[src/rtl/ahb_ml_acc_seq.sv]
// ahb_ml_acc_seq
//   AHB-Lite slave that buffers up to DEPTH operand pairs and streams them,
//   one pair per cycle, through the shared two-operand adder datapath,
//   accumulating the adder results into a 32-bit accumulator.
//
// Ports
//   HCLK, HRESETn          : bus clock, asynchronous active-low reset
//   HSEL..HWDATA           : AHB-Lite slave inputs (word access, HADDR[7:0] decoded)
//   HREADYOUT, HRESP       : always ready, always OKAY
//   HRDATA                 : read data (mux on the registered address)
//   dp_x, dp_y             : datapath operands, driven only while running
//   dp_p                   : datapath result (combinational dp_x + dp_y)
//   irq                    : level interrupt, mirrors the DONE flag
//
// Register map: 0x00 OPX (W), 0x04 OPY (W, push), 0x08 CTRL (W: b0 START, b1 CLR),
//               0x0C STATUS (b0 BUSY, b1 DONE w1c, b2 OVF w1c, [AW+8:8] COUNT),
//               0x10 ACC (R)
module ahb_ml_acc_seq #(
  parameter int DEPTH = 8,
  parameter int AW    = 3
) (
  input  logic        HCLK,
  input  logic        HRESETn,
  input  logic        HSEL,
  input  logic        HREADY,
  input  logic [1:0]  HTRANS,
  input  logic [2:0]  HSIZE,
  input  logic        HWRITE,
  input  logic [31:0] HADDR,
  input  logic [31:0] HWDATA,
  output logic        HREADYOUT,
  output logic [1:0]  HRESP,
  output logic [31:0] HRDATA,
  output logic [31:0] dp_x,
  output logic [31:0] dp_y,
  input  logic [31:0] dp_p,
  output logic        irq
);

  localparam logic [7:0] A_OPX    = 8'h00;
  localparam logic [7:0] A_OPY    = 8'h04;
  localparam logic [7:0] A_CTRL   = 8'h08;
  localparam logic [7:0] A_STATUS = 8'h0C;
  localparam logic [7:0] A_ACC    = 8'h10;
  localparam logic [AW:0] DEPTH_C = (AW+1)'(DEPTH);

  typedef enum logic [1:0] {S_IDLE, S_RUN, S_DONE} state_t;

  state_t        r_state;
  state_t        w_state_next;
  logic          r_dph;
  logic          r_wr;
  logic [7:0]    r_addr;
  logic [31:0]   r_xstage;
  logic [31:0]   r_acc;
  logic [AW:0]   r_count;
  logic [AW-1:0] r_idx;
  logic          r_done;
  logic          r_ovf;
  logic [31:0]   r_bx [DEPTH];
  logic [31:0]   r_by [DEPTH];

  // Only the low address byte and word accesses are meaningful here.
  logic w_unused;
  assign w_unused = ^{HSIZE, HADDR[31:8]};

  // Address phase capture; the write itself lands at the end of the data phase.
  always_ff @(posedge HCLK or negedge HRESETn) begin
    if (!HRESETn) begin
      r_dph  <= 1'b0;
      r_wr   <= 1'b0;
      r_addr <= 8'h00;
    end else begin
      r_dph <= HSEL & HREADY & HTRANS[1];
      if (HSEL & HREADY & HTRANS[1]) begin
        r_wr   <= HWRITE;
        r_addr <= HADDR[7:0];
      end
    end
  end

  logic w_we, w_busy, w_full, w_last;
  logic w_wr_opx, w_wr_opy, w_wr_ctrl, w_wr_status;
  logic w_clr, w_start, w_push, w_enter_done;

  assign w_we        = r_dph & r_wr;
  assign w_wr_opx    = w_we && (r_addr == A_OPX);
  assign w_wr_opy    = w_we && (r_addr == A_OPY);
  assign w_wr_ctrl   = w_we && (r_addr == A_CTRL);
  assign w_wr_status = w_we && (r_addr == A_STATUS);
  assign w_busy      = (r_state == S_RUN);
  assign w_full      = (r_count == DEPTH_C);
  assign w_last      = ({1'b0, r_idx} == (r_count - 1'b1));
  // CLR overrides START in the same write; START only honoured from IDLE.
  assign w_clr       = w_wr_ctrl & HWDATA[1];
  assign w_start     = w_wr_ctrl & HWDATA[0] & ~HWDATA[1] & (r_state == S_IDLE);
  assign w_push      = w_wr_opy & ~w_busy;
  // DONE flag and COUNT clear happen on the edge that enters DONE, so the
  // flag is visible in the DONE-state cycle itself.
  assign w_enter_done = (w_state_next == S_DONE) && (r_state != S_DONE);

  always_ff @(posedge HCLK or negedge HRESETn) begin
    if (!HRESETn) r_state <= S_IDLE;
    else          r_state <= w_state_next;
  end

  always_comb begin
    w_state_next = r_state;
    dp_x         = 32'h0;
    dp_y         = 32'h0;
    case (r_state)
      S_IDLE: if (w_start) w_state_next = (r_count != '0) ? S_RUN : S_DONE;
      S_RUN: begin
        dp_x = r_bx[r_idx];
        dp_y = r_by[r_idx];
        if (w_last) w_state_next = S_DONE;
      end
      S_DONE:  w_state_next = S_IDLE;
      default: w_state_next = S_IDLE;
    endcase
    if (w_clr) w_state_next = S_IDLE;
  end

  always_ff @(posedge HCLK or negedge HRESETn) begin
    if (!HRESETn) begin
      r_xstage <= 32'h0;
      r_acc    <= 32'h0;
      r_count  <= '0;
      r_idx    <= '0;
      r_done   <= 1'b0;
      r_ovf    <= 1'b0;
    end else begin
      if (w_wr_opx & ~w_busy) r_xstage <= HWDATA;

      if (w_clr)                 r_count <= '0;
      else if (w_enter_done)     r_count <= '0;
      else if (w_push & ~w_full) r_count <= r_count + 1'b1;

      if (w_push & w_full)                 r_ovf <= 1'b1;
      else if (w_wr_status & HWDATA[2])    r_ovf <= 1'b0;

      // Setting DONE beats a simultaneous W1C.
      if (w_clr)                           r_done <= 1'b0;
      else if (w_enter_done)               r_done <= 1'b1;
      else if (w_start)                    r_done <= 1'b0;
      else if (w_wr_status & HWDATA[1])    r_done <= 1'b0;

      if (w_clr | w_start)  r_acc <= 32'h0;
      else if (w_busy)      r_acc <= r_acc + dp_p;

      if (w_clr | w_start)  r_idx <= '0;
      else if (w_busy)      r_idx <= r_idx + 1'b1;
    end
  end

  // Operand buffer: no reset needed, entries at or above COUNT are never read.
  always_ff @(posedge HCLK) begin
    if (w_push & ~w_full) begin
      r_bx[r_count[AW-1:0]] <= r_xstage;
      r_by[r_count[AW-1:0]] <= HWDATA;
    end
  end

  always_comb begin
    HRDATA = 32'h0;
    case (r_addr)
      A_STATUS: begin
        HRDATA[0]      = w_busy;
        HRDATA[1]      = r_done;
        HRDATA[2]      = r_ovf;
        HRDATA[AW+8:8] = r_count;
      end
      A_ACC:   HRDATA = r_acc;
      default: HRDATA = 32'h0;
    endcase
  end

  assign HREADYOUT = 1'b1;
  assign HRESP     = 2'b00;
  assign irq       = r_done;

endmodule

[config.mk]
export PLATFORM = asap7
export DESIGN_NAME = ahb_ml_acc_seq
export DESIGN_NICKNAME = d
export VERILOG_FILES = /design/src/rtl/ahb_ml_acc_seq.sv
export SDC_FILE = /design/constraint.sdc
export NUM_CORES = 1
export LEC_CHECK = 0
export ABC_CLOCK_PERIOD_IN_PS = 860
export BUFFER_PORTS_ARGS = -buffer_cell BUFx2_ASAP7_75t_R
export CORE_ASPECT_RATIO = 1.2
export CORE_MARGIN = 2
export CORE_UTILIZATION = 55
export CORNER = BC
export CTS_BUF_LIST = BUFx8_ASAP7_75t_R
export CTS_CLUSTER_DIAMETER = 15
export DETAILED_ROUTE_END_ITERATION = 16
export PLACE_DENSITY_LB_ADDON = 0.2
export REMOVE_ABC_BUFFERS = 1
export SETUP_SLACK_MARGIN = 40.0
export SKIP_CTS_REPAIR_TIMING = 1
export SYNTH_ARGS = -nofsm -noshare
export SYNTH_HDL_FRONTEND = slang
export SYNTH_SLANG_ARGS = --single-unit
[constraint.sdc]
# times in ps, capacitances in fF
create_clock -name HCLK -period 860 [get_ports HCLK]
set_clock_uncertainty 20 [all_clocks]
set_input_delay 86 -clock HCLK [delete_from_list [all_inputs] [get_ports HCLK]]
set_output_delay 86 -clock HCLK [all_outputs]
set_load 5 [all_outputs]
==> results of run 1 <==
## final cells by class
| cell class | instances | area share (%) |
|---|---|---|
| clock inverter | 42 | 0.480 |
| inverter | 321 | 3.04 |
| multi-input combinational | 2281 | 48.7 |
| clock buffer | 77 | 2.90 |
| sequential | 597 | 39.0 |
| timing repair buffer | 196 | 3.20 |
| tie | 88 | 0.828 |
| tap | 288 | 1.81 |
## metrics by stage
stage | TNS, ps | setup slack (ps) | cell area [um^2] | utilization (%)
after floorplan | -34892 | -530 | 426 | -
final | 0 | 282 | 465 | 57.8
after detailed placement | 0 | 355 | 449 | 55.8
after CTS | 0 | 342 | 465 | 57.8
after global routing | 0 | 297 | 465 | 57.8
after global placement | 0 | 359 | 449 | 55.8
## synthesized netlist by cell type, types with 2 or more instances
library cell | count | share of area, %
BUFx6f | 3 | 0.098
OR3x1 | 70 | 1.4
OA21x2 | 428 | 9.8
XOR2x2 | 16 | 0.57
AND2x2 | 200 | 3.9
AO22x1 | 6 | 0.18
NAND2x1 | 533 | 10
INVx1 | 318 | 3.1
INVx2 | 2 | 0.026
XNOR2x1 | 5 | 0.20
AOI21x1 | 132 | 3.4
MAJx2 | 15 | 0.44
AO32x1 | 13 | 0.34
OR2x2 | 44 | 0.86
AO221x1 | 9 | 0.29
AND4x1 | 8 | 0.18
AO21x1 | 269 | 5.3
OAI22x1 | 2 | 0.065
AO21x2 | 2 | 0.046
BUFx4f | 4 | 0.10
OA211x2 | 272 | 7.1
BUFx3 | 49 | 0.96
NOR2x1 | 83 | 1.6
OAI21x1 | 29 | 0.76
OR4x1 | 7 | 0.16
XNOR2x2 | 40 | 1.4
AND3x1 | 83 | 1.6
DFFHQNx1 | 512 | 33
DFFASRHQNx1 | 85 | 7.2
AND5x1 | 3 | 0.078
BUFx2 | 264 | 4.3
## sequential cells by signal, indices dropped and copies added, names as in the netlist
| signal | flops |
|---|---|
| irq | 1 |
| r_idx | 3 |
| r_by | 256 |
| r_xstage | 32 |
| r_wr | 1 |
| r_addr | 8 |
| r_ovf | 1 |
| r_bx | 256 |
| r_state | 2 |
| r_count | 4 |
| r_acc | 32 |
| r_dph | 1 |
## cell families (layout without fill, tap and decap cells)
group / after synthesis / after routing
buffers and inverters: 642 / 636
adder cells (fa/ha/maj): 16 / 16
other: 2 / 88
flip-flops: 597 / 597
XOR/XNOR: 61 / 61
AND/OR/NAND/NOR: 1036 / 1036
AO/OA/AOI/OAI: 1168 / 1168
## worst register-to-register path: stages, from the launching register on
cell and delay [ps]:
DFFASRHQNx1 58, AND2x2 94, OR4x1 71, OR4x2 111, BUFx3 97, NAND2x1 42
OA21x2 18
## placed cells by master, fill, tap and decap left out, types with 85 or more instances in the layout
cell         count
DFFASRHQNx1     85
AND2x2         200
OA211x2        272
NAND2x1        532
INVx1          343
DFFHQNx1       512
BUFx2          174
TIEHIx1         86
AO21x1         269
AOI21x1        132
OA21x2         428
## power groups by stage
| stage | clock network (uW) | logic [uW] | registers (uW) |
|---|---|---|---|
| floorplan | 0 | 108 | 1090 |
| global placement | 0 | 134 | 1090 |
| detailed placement | 0 | 136 | 1090 |
| CTS | 805 | 137 | 1060 |
| global route | 839 | 143 | 1060 |
| finish | 802 | 137 | 1060 |
## routing by layer
| metal | track usage [%] | share of wire [%] | vias to the layer above |
|---|---|---|---|
| M7 | 0 | 0 | - |
| M6 | 0 | 0 | 0 |
| M5 | 2.21 | 2.3 | 0 |
| M4 | 2.81 | 11 | 200 |
| M3 | 24.0 | 50 | 1793 |
| M2 | 25.6 | 36 | 17300 |
| M1 | - | - | 11600 |
## worst min-delay path by stage
stage,startpoint,endpoint,slack [ps]
global route,HADDR[7],r_addr[7],5
finish,HADDR[3],r_addr[3],11
floorplan,r_bx[2][0],r_bx[2][0],15
global placement,r_bx[2][19],r_bx[2][19],16
CTS,HADDR[3],r_addr[3],4
detailed placement,r_bx[2][21],r_bx[2][21],17
==> flow_summary.toml, run 1 <==
[critical_path]
worst-path-buf-inv = 3
critPathTopFamily = "buffers and inverters"
crit_cells = 6
startpoint = "r_idx[0]"
crit_chain = "BUFx3, BUFx6f, OA211x2, OR3x1, OA211x2, BUFx2"
crit_type = "flop to output port"
critPathArrivalTime_ps = 472
critPathSlowestCell = "OA211x2"
reg2reg_to = "r_by[6][25]"
regToRegSetupSlack_ps = 339
worstSetupStartpointType = "flop"
worst_ep_required_time_ps = 754
critPathMaxFanout = 125
cpMostUsedCell = "OA211x2"
r2r_cells = 6
cp-end-kind = "output port"
timing.rr.start = "r_state[1]"
crit_path_end = "dp_x[11]"
max_stage_delay_ps = 60

[place]
dpl.cell_count = 3771
place_hpwl_um = 5940
place.gp.congestion = 0.561
io_buffers = 174

[finish]
layout.cells.non_filler = 3890
nFillCells = 4175
synthToLayoutAreaGrowth_pct = 4.08
drive_above_1_share_pct = 36.8
seq_area_um2 = 182
antenna_cells = 0
multi_input_comb_area_um2 = 227
final_nets = 3660

[routing]
viasPerCell = 7.96
drtIter0Drc = 664
m4_wirelength_um = 1130
m2Wirelength_um = 3690
drc = 0
wl_m3_um = 5110
vias = 31000
ant_nets = 0
wl_per_cell_um = 2.61
wl_um = 10200
drt-pass1-iter-count = 5

[yosys]
synth.avg_cell_area_um2 = 0.127
synthDistinctLibCells = 47
yosys.area_share.simple_pct = 20.5
synth_fa_ha_area_share_pct = 0.486
synth_ff_type = "DFFHQNx1"
async_flop_share_pct = 14.2
synth_comb_area_leader = "compound AO/OA/AOI/OAI gates"
synth_seq_cells = 597
yosysSeqAreaShare_pct = 40.6
synthCells = 3522
synth_compound_area_share_pct = 27.5
synth_xor_xnor_area_share_pct = 2.21
ys_warn_count = 1
synth_area_um2 = 447

[sta]
hold_ws_ps = 11.3
rsz0062_at_grt = "false"
hold_viol = 0
max_clock_freq_mhz = 1730
drv_slew = 50
setup_viol = 0
max_slew_margin_pct = -7.49
tightest_slew_ps = 344
fin_crit_sh_pct = 67.2
min_period_ps = 578

[grt]
grt_max_degree = 151
grt_pass1_wl_um = 15400
grt-ovfl-total = 0
grt.total_usage_pct = 11.3
grt_pass1_vias = 28600

[die]
fp.dieH_um = 35.2
core_area_um2 = 805
rows = 115
ioPinCount = 206
start_util_pct = 55.5
fp.dieW_um = 30.0
die_area_um2 = 1060

[job]
maxCapViolations = 0

[worst_hold_path]
min_path_type = "input port to flop"
min_path_cells = 2

[power_and_ir_drop]
power.switching_uw = 488
clkPwrFrac_pct = 40.1
p_per_area_nw_per_um2 = 4300
ir_worst_vdd_uv = 2120
power_leakage_uw = 0.341
intPower_uw = 1510
power_frac_seq_pct = 53.1
switching_share_pct = 24.4
power_uw = 2000
pwr-share-comb_pct = 6.9

[status]
status = "finished, violations left"
violations = "slew limit"

[clocking]
cts_max_level = 3
clkTransAtPathRegs_ps = 11
clkSinkCount = 597
cts_buffer_depth = 3
cts_buffers = 68
cts_tree = "built"
cts-root-buf = "BUFx8"
clock_latency_ps = 69
Note: power is estimated with default switching activity, not from simulation.
==> run 2: changes to the inputs <==
ABC_AREA = 1   (was default)
ABC_CLOCK_PERIOD_IN_PS = 540   (was 860)
clock period = 540 ps   (was 860 ps; I/O delays follow)
==> run 2 against run 1 <==
The flow now finishes without violations. Final cell count grew 8.7%. Highest routed layer unchanged. Largest power group unchanged. Combinational power increased to 6.8 times the previous value. Largest cell class unchanged. Global-route usage down 1.2 points.
==> flow_summary.toml, run 2 <==
[power_and_ir_drop]
switching_share_pct = 31.0
power_frac_seq_pct = 43.7
power_leakage_uw = 0.285
pwr-share-comb_pct = 24.0
clkPwrFrac_pct = 32.3
power_uw = 3910
intPower_uw = 2700
p_per_area_nw_per_um2 = 8150
power.switching_uw = 1210
ir_worst_vdd_uv = 3100

[routing]
drc = 0
ant_nets = 0
wl_um = 9320
drtIter0Drc = 878
wl_per_cell_um = 2.20
drt-pass1-iter-count = 4
viasPerCell = 7.24
vias = 30600

[yosys]
netlist.area_leader.share_pct = 33.0
synthDistinctLibCells = 40
synth_fa_ha_area_share_pct = 0.0452
synth_xor_xnor_area_share_pct = 2.31
synth_area_leader_cell = "DFFHQNx1"
ys_warn_count = 1
yosysMostFrequentCell = "NOR2x1"
yosys.area_share.simple_pct = 21.1
synth_seq_cells = 597
synth_compound_area_share_pct = 25.2
synth_comb_area_leader = "compound AO/OA/AOI/OAI gates"
synth.area.top_cells = "DFFHQNx1 33%, NOR2x1 15%, AO21x1 13%"
yosysSeqAreaShare_pct = 40.2
synth.avg_cell_area_um2 = 0.123
synth_common_cells = "782 x NOR2x1, 646 x AO21x1, 557 x INVx1"
synth_ff_type = "DFFHQNx1"
synthCells = 3688
synth_area_um2 = 452
async_flop_share_pct = 14.2

[die]
rows = 115
fp.dieH_um = 35.4
core_area_um2 = 810
ioPinCount = 206
fp.dieW_um = 30.2
start_util_pct = 55.8
die_area_um2 = 1070

[job]
maxCapViolations = 0

[grt]
grt.total_usage_pct = 10.1
grt-ovfl-total = 0
grt_pass1_vias = 26900
grt_max_degree = 130
grt_pass1_wl_um = 14000

[clocking]
cts_buffer_depth = 3
cts-root-buf = "BUFx8"
clkSinkCount = 597
clock_latency_ps = 70
cts_max_level = 3
clkTransAtPathRegs_ps = 12
cts_buffers = 69
cts_tree = "built"

[critical_path]
regToRegSetupSlack_ps = 172
worstSetupStartpointType = "flop"
crit_type = "flop to output port"
critPathMaxFanout = 46
cp-end-kind = "output port"
worst_ep_required_time_ps = 466
r2r_cells = 8
critPathArrivalTime_ps = 373

[finish]
seq_area_um2 = 182
synthToLayoutAreaGrowth_pct = 6.02
drive_above_1_share_pct = 18.2
mostFrequentLayoutCells = "779 x NOR2x1, 646 x AO21x1, 589 x INVx1, 512 x DFFHQNx1, 268 x BUFx2"
nFillCells = 4604
fin_area_um2 = 479
final_util_pct = 59.2
multi_input_comb_area_um2 = 220
layout_commonest_cell = "NOR2x1"
final_nets = 3999
antenna_cells = 0

[sta]
max_slew_margin_pct = 35.0
setup_viol = 0
setup-tns-final_ps = 0
fin_crit_sh_pct = 82.8
min_period_ps = 447
rsz0062_at_grt = "false"
max_clock_freq_mhz = 2240
hold_viol = 0
drv_slew = 0
tightest_slew_ps = 208

[status]
status = "completed"

[worst_hold_path]
min_path_type = "input port to flop"
min_path_cells = 2

[place]
place_area_um2 = 457
place.gp.congestion = 0.572
io_buffers = 174
place_hpwl_um = 5800
==> run 2: changes by cell type in the layout (fill, tap and decap cells not counted), sizes merged, moves of 68 or more <==
cell,previous run,this run
OA211,272,1
BUF,273,386
AO221,9,128
NOR2,83,787
AND2,201,25
OR3,70,2
INV,363,609
AO21,271,822
NAND2,534,123
OA21,428,4
==> run 2: stage by stage <==
step	hold WS (ps)	cells	worst slack [ps]
finish	5.36	4230	92.6
global route	0.0774	4230	73.2
CTS	-29.6	4136	86.9
detailed placement	23.5	4015	165
global placement	22.7	4015	167
floorplan	17.1	3511	-994
==> run 2: final timing paths <==
check,from,endpoint
max,r_idx[1],dp_x[1]
min,HSEL,r_dph
max reg2reg,r_count[2],r_bx[7][17]
min reg2reg,r_acc[1],r_acc[1]
max in group asynchronous,HRESETn,r_xstage[7]
min in group asynchronous,HRESETn,r_xstage[3]
==> run 2: metal layers <==
| metal | track usage [%] | routed length [um] | vias to the layer above |
|---|---|---|---|
| M3 | 21.2 | 4630 | 1571 |
| M7 | 0 | 0 | - |
| M5 | 1.71 | 167 | 0 |
| M2 | 23.5 | 3560 | 16700 |
| M1 | - | - | 12100 |
| M4 | 2.55 | 950 | 184 |
| M6 | 0 | 0 | 0 |
==> run 2: final cells by class <==
type	instances	area share (%)
clock buffers	76	2.78
clock inverters	45	0.469
inverters	564	5.19
multi-input cells	2262	46.0
flip-flops and latches	597	37.9
well taps	288	1.75
tie cells	88	0.804
repair buffers	310	5.09
==> run 2: power by group through the flow <==
| stage | clock [uW] | sequential (uW) | combinational [uW] |
|---|---|---|---|
| 2_1_floorplan | 0 | 1790 | 870 |
| 3_3_place_gp | 0 | 1750 | 912 |
| 3_5_place_dp | 0 | 1750 | 916 |
| 4_1_cts | 1270 | 1710 | 917 |
| 5_1_grt | 1320 | 1710 | 982 |
| 6_report | 1260 | 1710 | 937 |
==> run 2: logic make-up after synthesis <==
logic type	after synthesis
compound gates	1124
xor+xnor	65
fa+ha+maj	1
buf+inv	827
flops	597
other cells	2
simple gates	1072
==> run 2: worst max-delay path: stages (launching register included) <==
cell and delay [ps]:
DFFASRHQNx1 39, BUFx3 39, NOR2x2 70, BUFx3 51
AO21x1 26, AO221x1 22, AND3x1 17, BUFx2 22
==> run 3: changes to the inputs <==
ABC_AREA = 0   (was 1)
ABC_CLOCK_PERIOD_IN_PS = 380   (was 540)
clock period = 380 ps   (was 540 ps; I/O delays follow)
==> run 3 against run 2 <==
Non-clock buffer count increased by 196. Count of clock-buffer cells in the layout increased by 14. Final cell count decreased by 0.50%. Utilization increased by 3.0 points. Flip-flop and latch count unchanged. Largest cell class unchanged.
==> flow_summary.toml, run 3 (same netlist as run 1, synthesis figures left out) <==
[sta]
min_period_ps = 365
setup_viol = 0
max_slew_margin_pct = 31.2
drv_slew = 0
hold_viol = 0
max_clock_freq_mhz = 2740
rsz0062_at_grt = "true"
hold_ws_ps = 4.70
tightest_slew_ps = 220
fin_crit_sh_pct = 96.1

[worst_hold_path]
min_path_cells = 6
min_path_type = "input port to flop"

[finish]
final_nets = 3972
drive_above_1_share_pct = 42.2
mostFrequentLayoutCells = "532 x NAND2x1, 512 x DFFHQNx1, 428 x OA21x2, 357 x BUFx2, 339 x INVx1"
synthToLayoutAreaGrowth_pct = 12.0
antenna_cells = 0
layout_commonest_cell = "NAND2x1"
layout.cells.non_filler = 4209

[critical_path]
critPathTopFamily = "compound AO/OA/AOI/OAI gates"
worst-path-buf-inv = 3
cp-end-kind = "output port"
worst_ep_required_time_ps = 322
worstSetupStartpointType = "flop"
critPathSlowestCell = "DFFASRHQNx1"
crit_chain = "BUFx6f, BUFx12f, OA211x2, OR3x1, OA211x2, BUFx2"
r2r_cells = 13
crit_cells = 6
critPathArrivalTime_ps = 307
cpMostUsedCell = "OA211x2"
crit_type = "flop to output port"
critPathMaxFanout = 48
max_stage_delay_ps = 55

[grt]
grt_pass1_vias = 29100
grt-ovfl-total = 0
grt_pass1_wl_um = 15400
grt.total_usage_pct = 11.2
grt_max_degree = 97

[die]
start_util_pct = 55.5
rows = 115
ioPinCount = 206
core_area_um2 = 805
fp.dieW_um = 30.0
die_area_um2 = 1060
fp.dieH_um = 35.2

[power_and_ir_drop]
power_leakage_uw = 0.388
ir_worst_vdd_uv = 5140
power_uw = 4770
p_per_area_nw_per_um2 = 9530

[clocking]
cts_max_level = 3
clock_latency_ps = 70
cts_buffer_depth = 3
cts-root-buf = "BUFx8"
clkTransAtPathRegs_ps = 12
cts_buffers = 70
clkSinkCount = 597
cts_tree = "built"

[routing]
viasPerCell = 7.80
wl_per_cell_um = 2.60
wl_um = 10900
drc = 0
drtIter0Drc = 651
vias = 32800
ant_nets = 0
drt-pass1-iter-count = 4

[status]
status = "completed"

[job]
maxCapViolations = 0

[place]
io_buffers = 174
place.gp.congestion = 0.568
dpl.cell_count = 3820
place_hpwl_um = 6400
## run 3: cell types whose count changed in the layout (fill, tap and decap cells not counted), moves of 68 or more
cell,before,now
INVx1,589,339
NAND2x1,114,532
OA211x2,1,272
AO21x1,646,269
NOR2x1,779,79
BUFx2,268,357
AO21x2,176,2
AND2x2,24,200
OA21x2,4,428
OR3x1,2,70
AO221x1,128,9
## run 3: routing by layer
metal | up-vias | global-route usage [%] | routed length (um)
M6 | 0 | 0 | 0
M7 | - | 0 | 0
M2 | 18100 | 25.4 | 3780
M3 | 2269 | 23.9 | 5540
M1 | 12300 | - | -
M4 | 221 | 2.98 | 1380
M5 | 0 | 2.20 | 246
## run 3: metrics by stage
step	area [um^2]	TNS [ps]	util, %	setup slack (ps)
global route	500	0	62.2	13.9
finish	500	0	62.2	14.9
global placement	455	0	56.6	42.0
detailed placement	455	0	56.6	43.3
floorplan	426	-113944	-	-962
CTS	473	-291	58.8	-16.3
## run 3: worst paths after layout
path	startpoint	end	slack, ps
setup / recovery	r_idx[1]	dp_x[6]	15
hold / removal	dp_p[31]	r_acc[31]	5
setup reg to reg	r_acc[0]	r_acc[28]	40
hold reg to reg	r_bx[2][21]	r_bx[2][21]	17
max in group asynchronous	HRESETn	r_xstage[10]	251
min in group asynchronous	HRESETn	r_acc[22]	13
## run 3: final cells by class
class	instances	area [um^2]
fill	4197	304
multi-input combinational	2281	227
sequential	597	182
timing repair buffer	506	47.7
clock buffer	90	15.7
inverter	321	14.2
tap	288	8.40
tie	88	3.85
clock inverter	38	2.04
## run 3: worst register-to-register path: stages (launching register included)
cell,delay (ps)
DFFASRHQNx1,45
INVx1,12
AND2x2,19
FAx1,20
INVx1,11
MAJx2,23
MAJx2,23
AO21x2,22
AO221x1,28
AO21x1,26
AO21x1,20
XOR2x2,26
AND3x1,18
AO21x2,12
## run 3: power breakdown
group | switching (uW) | internal, uW | total [uW]
logic | 165 | 211 | 377
registers | 89.0 | 2320 | 2410
clock network | 890 | 1090 | 1990
